[src/rtl/fifo_wr_arbiter.sv]
// Write-side FIFO controller: round-robin arbitration of NREQ producers onto one memory write port.
// Optional macro ARB_BURST_EN keeps priority on a requester for up to BURST_LEN consecutive grants.
module fifo_wr_arbiter #(
    parameter int WIDTH     = 32,
    parameter int ADDR      = 5,
    parameter int NREQ      = 4,
    parameter int BURST_LEN = 4
) (
    input  logic                      clk,
    input  logic                      reset,
    input  logic [NREQ-1:0]           req_valid,
    input  logic [NREQ*WIDTH-1:0]     req_data,
    output logic [NREQ-1:0]           req_ready,
    input  logic [ADDR:0]             rptr,
    output logic                      write,
    output logic [ADDR-1:0]           waddr,
    output logic [WIDTH-1:0]          wdata,
    output logic                      wfull,
    output logic [ADDR:0]             wptr,
    output logic [ADDR:0]             level,
    output logic [$clog2(NREQ)-1:0]   gnt_id
);

    localparam int IW = $clog2(NREQ);

    if (NREQ < 2 || NREQ > 8 || BURST_LEN < 1) begin : g_bad_param
        $error("fifo_wr_arbiter: NREQ must be 2..8 and BURST_LEN >= 1");
    end

    logic [IW-1:0] rr_last;
    logic [IW-1:0] winner;
    logic          found;
    logic          grant;
    int            start_idx;

`ifdef ARB_BURST_EN
    localparam int CW = $clog2(BURST_LEN + 1);
    logic [CW-1:0] burst_cnt;
    logic [CW-1:0] burst_cnt_next;
    logic          hold;
`endif

    assign wfull = (wptr[ADDR] != rptr[ADDR]) && (wptr[ADDR-1:0] == rptr[ADDR-1:0]);
    assign level = wptr - rptr;

    // Circular priority search beginning one past the last winner (or on it while a burst is held).
    always_comb begin
        logic [IW-1:0] idx_b;
        found  = 1'b0;
        winner = '0;
        idx_b  = '0;
`ifdef ARB_BURST_EN
        start_idx = (hold && req_valid[rr_last]) ? int'(rr_last) : (int'(rr_last) + 1) % NREQ;
`else
        start_idx = (int'(rr_last) + 1) % NREQ;
`endif
        for (int k = 0; k < NREQ; k++) begin
            idx_b = IW'((start_idx + k) % NREQ);
            if (!found && req_valid[idx_b]) begin
                found  = 1'b1;
                winner = idx_b;
            end
        end
    end

    assign grant = found & ~wfull & ~reset;

    always_comb begin
        req_ready = '0;
        wdata     = '0;
        if (grant) begin
            req_ready[winner] = 1'b1;
            wdata             = req_data[int'(winner)*WIDTH +: WIDTH];
        end
    end

    assign write = grant;
    assign waddr = wptr[ADDR-1:0];

`ifdef ARB_BURST_EN
    always_comb begin
        burst_cnt_next = '0;
        if (hold && winner == rr_last)
            burst_cnt_next = burst_cnt + 1'b1;
    end
`endif

    // NOTE: state registers use non-blocking assignments so every flop samples pre-edge values.
    always_ff @(posedge clk) begin
        if (reset) begin
            wptr    <= '0;
            gnt_id  <= '0;
            rr_last <= IW'(NREQ - 1);
`ifdef ARB_BURST_EN
            burst_cnt <= '0;
            hold      <= 1'b0;
`endif
        end else if (grant) begin
            wptr    <= wptr + 1'b1;
            gnt_id  <= winner;
            rr_last <= winner;
`ifdef ARB_BURST_EN
            burst_cnt <= burst_cnt_next;
            hold      <= (burst_cnt_next < CW'(BURST_LEN - 1));
`endif
        end else begin
`ifdef ARB_BURST_EN
            // The burst owner dropping valid ends its burst even without a transfer.
            if (hold && !req_valid[rr_last]) begin
                burst_cnt <= '0;
                hold      <= 1'b0;
            end
`endif
        end
    end

endmodule

[config.mk]
export PLATFORM = ihp-sg13g2
export DESIGN_NAME = fifo_wr_arbiter
export DESIGN_NICKNAME = d
export VERILOG_FILES = /design/src/rtl/fifo_wr_arbiter.sv
export SDC_FILE = /design/constraint.sdc
export NUM_CORES = 1
export LEC_CHECK = 0
export BUFFER_PORTS_ARGS = -buffer_cell sg13g2_buf_2
export CORE_MARGIN = 20
export CORE_UTILIZATION = 36
export DETAILED_ROUTE_END_ITERATION = 12
export PLACE_DENSITY = 0.84
export SYNTH_ARGS = -nofsm -noshare
export SYNTH_HDL_FRONTEND = slang
export SYNTH_SLANG_ARGS = --single-unit
export TNS_END_PERCENT = 1
[constraint.sdc]
create_clock -name clk -period 1.3 [get_ports clk]
set_input_delay 0.065 -clock clk [delete_from_list [all_inputs] [get_ports clk]]
set_output_delay 0.065 -clock clk [all_outputs]
set_load 0.02 [all_outputs]
# [Word level (Yosys, flattened, before mapping)]
# Index checks and enable logic that the tools add are counted.
# W data, S select, Z words.
[word_totals] wordCells=50 input_bits=140 register_bits=10
[classes] n_lt_le_gt_ge=6 add_sub_neg=6 n_bitwise=4 n_reduce_logical=8 shifts=1 eq_ne=2 muxes=20
[ops] op="$shiftx A128 B8 Y32" count=1
[ops] op="$mux W32" count=1
[ops] op="$lt A2 B3 Y1 const B" count=5
[ops] op="$mux W1" count=9
[ops] op="$bmux W1 S2" count=4
[ops] op="$mux W2" count=4
[ops] op="$add A6 B1 Y6 const B" count=1
[ops] op="$sub A6 B6 Y6" count=1
[ops] op="$eq A5 B5 Y1" count=1
[ops] op="$logic_and A1 B1 Y1" count=5
[ops] op="$add A2 B1 Y2 const B" count=2
[ops] op="$add A2 B2 Y2 const B" count=2
[ops] op="$mux W4" count=1
[ops] op="$logic_not A1 Y1" count=3
[ops] op="$and A1 B1 Y1" count=2
[ops] op="$demux W1 S2" count=1
[ops] op="$ge A2 B1 Y1 const B" count=1
[ops] op="$not A1 Y1" count=2
[ops] op="$ne A1 B1 Y1" count=1

# [Longest topological paths before layout]
# Gate-level depths: netlist (run 1).
[depth] ltp_word=18 mapped_depth=7

# [Worst setup path before layout (run 1)]
# Ideal clock, no wire load.
[synth_timing] path_type="register to register" startpoint="register wptr[2]" endpoint="register gnt_id[0]" period_less_slack_ns=1.243 path_stages_with_launch=8 arrival_time_ns=1.117 slack_ns=0.057 setup_time_ns=0.126 cell_sequence="dfrbpq_1 > xnor2_1 > nand4_1 > o21ai_1 > buf_4 > buf_8 > nor2b_1 > nor3_1"
[synth_via] elab_chain_cells=5
[synth_lines] item="start: declaration" line_no="19" source="output logic [ADDR:0] wptr,"
[synth_lines] item="start signal: assignment" line_no="99" source="wptr <= wptr + 1'b1;"
[synth_lines] item="$eq A5 B5 Y1" line_no="43" source="assign wfull = (wptr[ADDR] != rptr[ADDR]) && (wptr[ADDR-1:0] == rptr[ADDR-1:0]);"
[synth_lines] item="$logic_and A1 B1 Y1" line_no="43"
[synth_lines] item="$not A1 Y1" line_no="66" source="assign grant = found & ~wfull & ~reset;"
[synth_lines] item="$and A1 B1 Y1 (2 in a row)" line_no="66"
[synth_lines] item="end signal: assignment" line_no="100" source="gnt_id <= winner;"
[synth_lines] item="end: declaration" line_no="21" source="output logic [$clog2(NREQ)-1:0] gnt_id"
# No other way between the ends.
# A chain may end at the register's enable or synchronous reset.

# [Worst setup path in the final report (run 1)]
[layout_timing] startpoint="register rr_last[0]" endpoint="output wdata[24]"
[layout_via] elab_chain_cells=16 word_cells_on_any_way=30
[layout_lines] item="start: declaration" line_no="30" source="logic [IW-1:0] rr_last;"
[layout_lines] item="start signal: assignment" line_no="93" source="rr_last <= IW'(NREQ - 1);"
[layout_lines] item="start signal: assignment" line_no="101" source="rr_last <= winner;"
[layout_lines] item="$add A2 B1 Y2 *" line_no="55" source="start_idx = (int'(rr_last) + 1) % NREQ;"
[layout_lines] item="parallel branches: the longest is 14 deep, another holds $add A2 B2 Y2"
[layout_lines] item="$mux W32 *" line_no="71" source="if (grant) begin"
[layout_lines] item="end: declaration" line_no="17" source="output logic [WIDTH-1:0] wdata,"
# Mark *: on every way between the ends. The select of a mux whose other input is x is not followed.

==> run_results.csv, run 1 <==
group,metric,value,unit
clock_network,cts_buffer_depth,2,
critical_path,cp_slowest_cell,"mux4_1",
yosys,yosysWarnings,1,
final_layout,layout_common_cells,"buf_2, mux4_1, and2_1",
status,failed_checks,"negative setup slack",
yosys,syn_area,3160,um2
critical_path,cp.required,1240,ps
placed_design,placed_area,5130,um2
die,ioPinCount,197,
grt,grt_pass1_wl,19200,um
sta,relSlewSlack,90.6,%
die,taps,0,
critical_path,worstPathArrival,1330,ps
die,core,8450,um2
critical_path,r2r_end,"wptr[1]$_SDFFE_PP0P_",
yosys,synth_cells,187,
die,rows,24,
pwr,power_frac_clock,8.3,%
critical_path,worstSetupPathType,"reg -> out",
grt,use_metal2,28.0,%
sta,finalHoldViolCount,0,
pwr,comb_power_share,68.9,%
pwr,power,1980,uW
pwr,seq_power_share,22.8,%
pwr,power.leakage,0.236,uW
critical_path,regToRegSetupSlack,130,ps
final_layout,fillers,423,
min_path,hold_path_depth,2,
yosys,synth_cell_types,29,
critical_path,path_delay_family,"simple AND/OR/NAND/NOR gates",
die,die_w,134,um
status,outcome,"finished with violations",
sta,post-route-period-util,108,%
placed_design,dp_hpwl,12000,um
job,drv_cap,0,
critical_path,crit_path_max_incr_delay,210,ps
final_layout,multi_input_area,2390,um2
critical_path,cp-start-kind,"flop",
pwr,power.density,355,nW/um2
grt,grt_max_degree,9,
final_layout,areaGrowthSynthToFinish,76.1,%
yosys,avgSynthCellArea,16.9,um2
min_path,hold_class,"in -> reg",
drt,ant_nets,0,
clock_network,clk_latency,180,ps
grt,gr-total-overflow,0,
drt,num_vias,2340,
pwr,power.switching,620,uW
drt,routedWlPerCell,33.4,um
pwr,p_sw_share,31.4,%
pwr,irDropWorstVdd,3270,uV
grt,top_usage_layer,"Metal2",
placed_design,portBuffers,196,
sta,fin_crit,1400,ps
drt,via_per_inst,5.60,
sta,finalSetupViolations,33,
die,dieHeight,134,um
clock_network,clk_pin_slew,50,ps
placed_design,post-place-ws,37.9,ps
min_path,whs_endpoint,"wptr[4]$_SDFFE_PP0P_",
critical_path,crit_path_max_fanout,8,
sta,setup_ws,-98.5,ps
critical_path,ff2ff_path_depth,7,
clock_network,htreeDepth,1,
clock_network,cts_sinks,10,
critical_path,critPathBufInv,3,
final_layout,layout_commonest_cell,"buf_2",
sta,drv_fanout,0,
grt,grt_pass1_vias,2454,
die,initial_core_util,37.4,%
drt,dr.pass1.iters,4,
drt,drcViolationCount,0,
grt,globalRoutemetal4Util,0,%
grt,metal3_usage,14.1,%
final_layout,drive_above_1_share,54.5,%
sta,grt_setup_unrepaired,"yes",
min_path,hp-start,"reset",
placed_design,place_congestion,0.641,
drt,routed_wl,14000,um
critical_path,crit_chain,"nand2b_1, a21o_1, nand3_1, buf_4, buf_16, mux4_1, and2_2, buf_8",
clock_network,cts_tree,"done",
pwr,internal_power,1350,uW
yosys,ys_seq_area_share,15.5,%
clock_network,cts_buffers,3,
grt,track_usage,10.1,%
final_layout,final_cell_area,5560,um2
die,fp.dieArea,17900,um2
sta,fmax,715,MHz
sta,setup-tns-final,-2250,ps
yosys,yosys_register_bits,10,
sta,worst_pin_slew,235,ps
drt,drt_iter0_markers,130,
final_layout,diodes,0,
final_layout,regArea,494,um2
critical_path,r2r_start,"wptr[1]$_SDFFE_PP0P_",
critical_path,worstSetupEndpointType,"output port",
grt,grt_antenna_before_repair,0,
final_layout,final_nets,560,
sta,whs,55.8,ps
sta,final_max_slew_viol_count,0,
clock_network,cts-root-buf,"buf_4",
sta,skew,10.7,ps
==> per-layer routing <==
layer	up-vias	routed length [um]
Metal1	1175	-
Metal2	1093	8190
Metal3	72	5240
Metal4	0	524
Metal5	-	0
==> repair_timing <==
action / CTS / global route
hold buffers: 0 / 0
pin swaps: 6 / 8
hold endpoints to repair: 0 / 0
setup buffers: 1 / 4
gates resized for setup: 21 / 20
setup endpoints to repair: 37 / 41
==> synth_stat cells (all sizes together) <==
| library cell | instances | share of area (%) |
|---|---|---|
| inv | 7 | 1.4 |
| nand2 | 5 | 1.1 |
| a22oi | 1 | 0.34 |
| nor3 | 5 | 1.4 |
| nand3 | 2 | 0.57 |
| tiehi | 1 | 0.23 |
| or3 | 3 | 1.2 |
| a21oi | 6 | 1.7 |
| nand4 | 1 | 0.34 |
| a221oi | 2 | 0.92 |
| o21ai | 12 | 3.4 |
| mux2 | 1 | 0.57 |
| xor2 | 2 | 0.92 |
| a21o | 2 | 0.80 |
| nor2b | 5 | 1.4 |
| xnor2 | 12 | 5.5 |
| or2 | 2 | 0.57 |
| and3 | 1 | 0.40 |
| nand2b | 5 | 1.4 |
| mux4 | 32 | 39 |
| nor4 | 3 | 1.0 |
| and2 | 33 | 9.5 |
| buf | 19 | 7.5 |
| dfrbpq | 10 | 16 |
| nor2 | 15 | 3.4 |
==> worst max-delay path by stage <==
stage	from	to	slack (ps)	cells past startpoint
2_1_floorplan	wptr[2]$_SDFFE_PP0P_	gnt_id[0]$_SDFFE_PP0P_	60	7
3_3_place_gp	rr_last[0]$_SDFFE_PP1P_	wdata[12]	60	8
3_5_place_dp	rr_last[0]$_SDFFE_PP1P_	wdata[12]	40	8
4_1_cts	rr_last[0]$_SDFFE_PP1P_	wdata[18]	-120	8
5_1_grt	rr_last[0]$_SDFFE_PP1P_	wdata[25]	-190	8
6_report	rr_last[0]$_SDFFE_PP1P_	wdata[24]	-100	8
==> metrics by stage <==
| stage | utilization, % | instances |
|---|---|---|
| 6_report | 65.9 | 418 |
| 5_1_grt | 65.9 | 418 |
| 4_1_cts | 63.7 | 414 |
| 3_5_place_dp | 60.7 | 410 |
| 3_3_place_gp | 60.7 | 410 |
| 2_1_floorplan | - | 196 |
==> cell families after synthesis <==
family / share of synthesized area, %
muxes: 39.2
and+or+nand+nor: 22.5
DFF: 15.5
buffers and inverters: 8.90
xor gates and xnor gates: 6.43
AOI/OAI and AO/OA: 7.24
other: 0.230
==> worst reg2reg max path, stage by stage (launching register included) <==
cell and delay, ps:
dfrbpq_2 200, xnor2_1 130, nand4_1 160, o21ai_1 150, buf_2 130, buf_2 110
o21ai_1 70, a21oi_1 90
==> power by group through the flow <==
stage / clock (uW) / sequential, uW / combinational, uW
6_report: 163 / 451 / 1360
5_1_grt: 172 / 453 / 1420
4_1_cts: 159 / 451 / 1270
3_5_place_dp: 0 / 455 / 1180
3_3_place_gp: 0 / 454 / 1160
2_1_floorplan: 0 / 461 / 759
==> sequential cells by signal (all words and copies together) (netlist names) <==
name,flops
rr_last,2
wptr,6
gnt_id,2
==> final cells by class <==
cell class	instances	area share, %
Timing Repair Buffer	238	45.3
Inverter	7	0.815
Multi-Input combinational cell	150	42.9
Clock buffer	3	0.783
Tie cell	10	1.30
Sequential cell	10	8.87
No activity file was read; power rests on OpenSTA's default activity.
==> run 2, diff against run 1 <==
--- a/config.mk
+++ b/config.mk
@@ -5,7 +5,7 @@
 export SDC_FILE = /design/constraint.sdc
 export NUM_CORES = 1
 export LEC_CHECK = 0
-export BUFFER_PORTS_ARGS = -buffer_cell sg13g2_buf_2
+export BUFFER_PORTS_ARGS = -buffer_cell sg13g2_buf_4
 export CORE_MARGIN = 20
 export CORE_UTILIZATION = 36
 export DETAILED_ROUTE_END_ITERATION = 12
==> run_results.csv, run 2 (synthesis results as in run 1) <==
group,metric,value,unit
status,outcome,"finished with violations",
status,failed_checks,"negative setup slack",
grt,grt_pass1_vias,2475,
drt,drt_iter0_markers,238,
sta,grt_setup_unrepaired,"yes",
clock_network,cts_sinks,10,
drt,dr.pass1.iters,4,
placed_design,post-place-ws,61.5,ps
grt,track_usage,11.6,%
pwr,power.density,330,nW/um2
critical_path,path_common_cell,"buf_8",
min_path,hp-start,"reset",
sta,relSlewSlack,88.9,%
critical_path,crit_path_max_fanout,4,
sta,final_max_slew_viol_count,0,
placed_design,dp_hpwl,13200,um
sta,drv_fanout,0,
drt,num_vias,2488,
final_layout,largest_reg_flops,6,
final_layout,layout_commonest_cell,"buf_4",
die,core,8450,um2
die,rows,24,
critical_path,r2r_start,"wptr[5]$_SDFFE_PP0P_",
pwr,power.leakage,0.202,uW
clock_network,clk_pin_slew,40,ps
job,drv_cap,0,
drt,ant_nets,0,
die,die_w,134,um
min_path,hold_class,"in -> reg",
grt,grt_antenna_before_repair,0,
critical_path,cp.required,1240,ps
grt,gr-total-overflow,0,
sta,worst_pin_slew,279,ps
final_layout,layout_common_cells,"buf_4, mux4_1, buf_8",
placed_design,place_congestion,0.667,
final_layout,areaGrowthSynthToFinish,109,%
clock_network,cts-root-buf,"buf_4",
die,taps,0,
clock_network,cts_buffer_depth,2,
sta,finalHoldViolCount,0,
sta,post-route-period-util,110,%
grt,grt_pass1_wl,21400,um
critical_path,cp_slowest_cell,"mux4_1",
placed_design,portBuffers,196,
sta,fin_crit,1430,ps
die,fp.dieArea,17900,um2
sta,fmax,699,MHz
die,dieHeight,134,um
final_layout,final_nets,557,
clock_network,htreeDepth,1,
sta,whs,44.7,ps
critical_path,cp-start-kind,"flop",
critical_path,setup.worst_path.start,"rr_last[0]$_SDFFE_PP1P_",
final_layout,drive_above_1_share,56.1,%
critical_path,worstSetupPathType,"reg -> out",
pwr,irDropWorstVdd,2770,uV
die,ioPinCount,197,
final_layout,reg.largest.list,"wptr: 6 flops, gnt_id: 2 flops, rr_last: 2 flops",
placed_design,placed_area,6190,um2
drt,drcViolationCount,0,
critical_path,worstPathArrival,1360,ps
clock_network,cts_buffers,3,
clock_network,cts_hold_buffers,0,
final_layout,diodes,0,
final_layout,max_flop_register,"wptr",
critical_path,crit_chain,"nand2b_1, a21o_1, nand3_1, buf_2, buf_8, mux4_1, and2_1, buf_8",
drt,routed_wl,16100,um
critical_path,worstSetupEndpointType,"output port",
sta,setup_ws,-130,ps
die,initial_core_util,37.4,%
final_layout,final_cell_area,6620,um2
drt,routedWlPerCell,38.8,um
clock_network,cts_tree,"done",
clock_network,clk_latency,170,ps
sta,skew,3.96,ps
grt,grt_max_degree,9,
critical_path,crit_path_max_incr_delay,230,ps
drt,via_per_inst,6.00,
sta,finalSetupViolations,34,
final_layout,fin_util,78.3,%
## run 2: changes by cell type in the layout (fill, tap and decap cells not counted)
cell      change
and2_2        +6
and2_1        -6
dfrbpq_2      -1
inv_2         -1
buf_4       +170
nor2_1        -1
buf_1         -3
nor2_2        +1
buf_16        +1
inv_1         +1
dfrbpq_1      +1
buf_8         +7
buf_2       -178
## run 2: path summary, 6_finish.rpt
path         slack (ps)                endpoint  cells after the start
max                -130               wdata[23]                      8
min                  40    wptr[4]$_SDFFE_PP0P_                      2
max reg2reg          60    wptr[2]$_SDFFE_PP0P_                      8
min reg2reg         310  gnt_id[1]$_SDFFE_PP0P_                      2
## run 2: where the power goes
group	total [uW]	switching (uW)	internal (uW)
combinational	1580	568	1010
sequential	450	10.0	440
clock	151	66.7	84.6
## run 2: critical path: cells and delay by family (launching register included)
| kind | cells | cell delay (ps) |
|---|---|---|
| muxes | 1 | 230 |
| DFF | 1 | 200 |
| buffers and inverters | 3 | 310 |
| and+or+nand+nor | 3 | 350 |
| AOI/OAI and AO/OA | 1 | 110 |
## run 2: routing by layer
layer | global-route usage (%) | vias to the layer above | wire length, um | share of wire [%]
Metal1 | - | 1172 | - | -
Metal2 | 33.2 | 1202 | 9690 | 60
Metal3 | 14.9 | 112 | 5620 | 35
Metal4 | 0.725 | 2 | 742 | 4.6
Metal5 | 0 | - | 34 | 0.21
## run 2: final cells by class
cell class,instances,area (um2)
clock buffer,3,43.5
fill,342,1830
inverter,7,43.5
multi-input combinational,150,2400
sequential,10,492
tie,10,72.6
timing repair buffer,235,3560
## run 2: what timing repair did
action / CTS / global route
gates cloned: 0 / 0
setup buffers: 5 / 0
resized for setup: 32 / 16
pin swaps: 3 / 0
endpoints found under the setup margin: 38 / 39
## run 2: per-stage QoR
| stage | setup TNS [ps] | cells | power (uW) |
|---|---|---|---|
| floorplan | 0 | 196 | 1220 |
| global placement | 0 | 407 | 1800 |
| detailed placement | 0 | 407 | 1820 |
| CTS | -2280 | 415 | 2100 |
| global route | -5660 | 415 | 2250 |
| finish | -2600 | 415 | 2180 |
==> run 3, diff against run 2 <==
--- a/config.mk
+++ b/config.mk
@@ -6,7 +6,7 @@
 export NUM_CORES = 1
 export LEC_CHECK = 0
 export BUFFER_PORTS_ARGS = -buffer_cell sg13g2_buf_4
-export CORE_MARGIN = 20
+export CORE_MARGIN = 18
 export CORE_UTILIZATION = 36
 export DETAILED_ROUTE_END_ITERATION = 12
 export PLACE_DENSITY = 0.84
==> run_results.csv, run 3 (synthesis results as in run 1) <==
group,metric,value,unit
status,outcome,"finished with violations",
status,failed_checks,"negative setup slack",
drt,routed_wl,15800,um
grt,track_usage,11.5,%
sta,finalSetupViolations,34,
die,rows,24,
sta,finalHoldViolCount,0,
drt,drcViolationCount,0,
placed_design,post-place-ws,7.17,ps
clock_network,cts_sinks,10,
min_path,hp-start,"reset",
sta,final_max_slew_viol_count,0,
final_layout,reg.largest.list,"wptr: 6 flops, gnt_id: 2 flops, rr_last: 2 flops",
final_layout,layout_commonest_cell,"buf_4",
final_layout,layout_common_cells,"buf_4, mux4_1, and2_1",
critical_path,cp-start-kind,"flop",
drt,num_vias,2409,
placed_design,place_congestion,0.674,
die,die_w,130,um
min_path,hold_class,"in -> reg",
drt,via_per_inst,5.82,
grt,grt_max_degree,9,
min_path,hold_path_depth,2,
grt,grt_pass1_vias,2447,
sta,fin_crit,1450,ps
critical_path,worstSetupPathType,"reg -> out",
sta,relSlewSlack,88.7,%
pwr,power.density,331,nW/um2
final_layout,final_nets,556,
clock_network,cts_hold_buffers,0,
job,drv_cap,0,
clock_network,cts_buffers,3,
critical_path,r2r_end,"gnt_id[0]$_SDFFE_PP0P_",
sta,post-route-period-util,111,%
critical_path,cp_slowest_cell,"mux4_1",
sta,drv_fanout,0,
die,fp.dieArea,16800,um2
die,initial_core_util,37.4,%
sta,fmax,691,MHz
grt,grt_antenna_before_repair,0,
die,ioPinCount,197,
sta,setup_ws,-148,ps
critical_path,regToRegSetupSlack,100,ps
die,dieHeight,130,um
final_layout,drive_above_1_share,56.5,%
final_layout,areaGrowthSynthToFinish,112,%
drt,drt_iter0_markers,246,
pwr,power.leakage,0.201,uW
critical_path,cp.required,1240,ps
die,taps,0,
critical_path,crit_path_max_fanout,8,
pwr,irDropWorstVdd,4390,uV
final_layout,max_flop_register,"wptr",
placed_design,portBuffers,196,
critical_path,setup.worst_path.start,"rr_last[0]$_SDFFE_PP1P_",
clock_network,cts-root-buf,"buf_4",
clock_network,htreeDepth,1,
critical_path,worstPathArrival,1380,ps
grt,grt_pass1_wl,20700,um
clock_network,clk_latency,170,ps
final_layout,diodes,0,
critical_path,ff2ff_path_depth,7,
drt,ant_nets,0,
placed_design,dp_hpwl,13000,um
sta,skew,0.574,ps
critical_path,r2r_start,"wptr[1]$_SDFFE_PP0P_",
min_path,whs_endpoint,"wptr[4]$_SDFFE_PP0P_",
sta,worst_pin_slew,283,ps
critical_path,crit_chain,"nand2b_1, a21o_1, nand3_1, buf_4, buf_16, buf_16, mux4_1, and2_1, buf_4",
drt,dr.pass1.iters,4,
sta,whs,43.6,ps
clock_network,clk_pin_slew,40,ps
final_layout,largest_reg_flops,6,
final_layout,regArea,492,um2
grt,gr-total-overflow,0,
clock_network,cts_tree,"done",
clock_network,cts_buffer_depth,2,
die,core,8450,um2
critical_path,worstSetupEndpointType,"output port",
critical_path,crit_path_max_incr_delay,220,ps
drt,routedWlPerCell,38.2,um
sta,grt_setup_unrepaired,"yes",
final_layout,multi_input_area,2400,um2
final_layout,fillers,323,
[run 3: cell count changes in the layout (fill, tap and decap cells not counted), sizes merged]
cell  before  now
buf      238  237
[run 3: where the power goes]
group / internal (uW) / switching [uW] / total (uW)
registers: 441 / 11.2 / 452
clock network: 84.6 / 65.9 / 151
logic: 1040 / 575 / 1610
[run 3: what timing repair did]
action                                  4_1_cts  5_1_grt
setup buffers                                 8        1
endpoints found under the setup margin       39       40
gates resized for setup                      33       22
pin swaps                                     4        9
hold endpoints to repair                      0        0
[run 3: per-layer routing]
layer / GRT usage [%] / vias to the layer above / routed length [um]
Metal5: 0 / - / 0
Metal3: 14.9 / 93 / 5840
Metal4: 0.888 / 0 / 722
Metal2: 32.9 / 1146 / 9270
Metal1: - / 1170 / -
[run 3: metrics by stage]
step / power (uW) / setup TNS [ps] / util [%] / cell area, um2 / std cells
after global placement: 1790 / 0 / 72.7 / 6140 / 402
after detailed placement: 1810 / 0 / 72.7 / 6140 / 402
after global routing: 2290 / -6020 / 79.1 / 6690 / 414
after CTS: 2110 / -1820 / 77.3 / 6530 / 413
final: 2220 / -3120 / 79.1 / 6690 / 414
after floorplan: 1220 / 0 / - / 3220 / 196
[run 3: worst max-delay path: cells and delay by family (launching register included)]
| family | cells | cell delay [ps] |
|---|---|---|
| AO/OA/AOI/OAI | 1 | 110 |
| buffers and inverters | 4 | 400 |
| flip-flops | 1 | 200 |
| multiplexers | 1 | 220 |
| AND/OR/NAND/NOR | 3 | 290 |
[run 3: cell type report]
type | instances | share of cell area (%)
Inverter | 7 | 0.678
Timing Repair Buffer | 234 | 54.3
Tie cell | 10 | 1.09
Clock buffer | 3 | 0.651
Sequential cell | 10 | 7.35
Multi-Input combinational cell | 150 | 36.0
[run 3: worst max path at each step]
stage / cells after the start / to / slack (ps)
floorplan: 7 / gnt_id[0]$_SDFFE_PP0P_ / 60
global placement: 8 / wdata[11] / 50
detailed placement: 7 / wdata[16] / 7
CTS: 9 / wdata[4] / -70
global route: 9 / wdata[15] / -220
finish: 9 / wdata[15] / -150
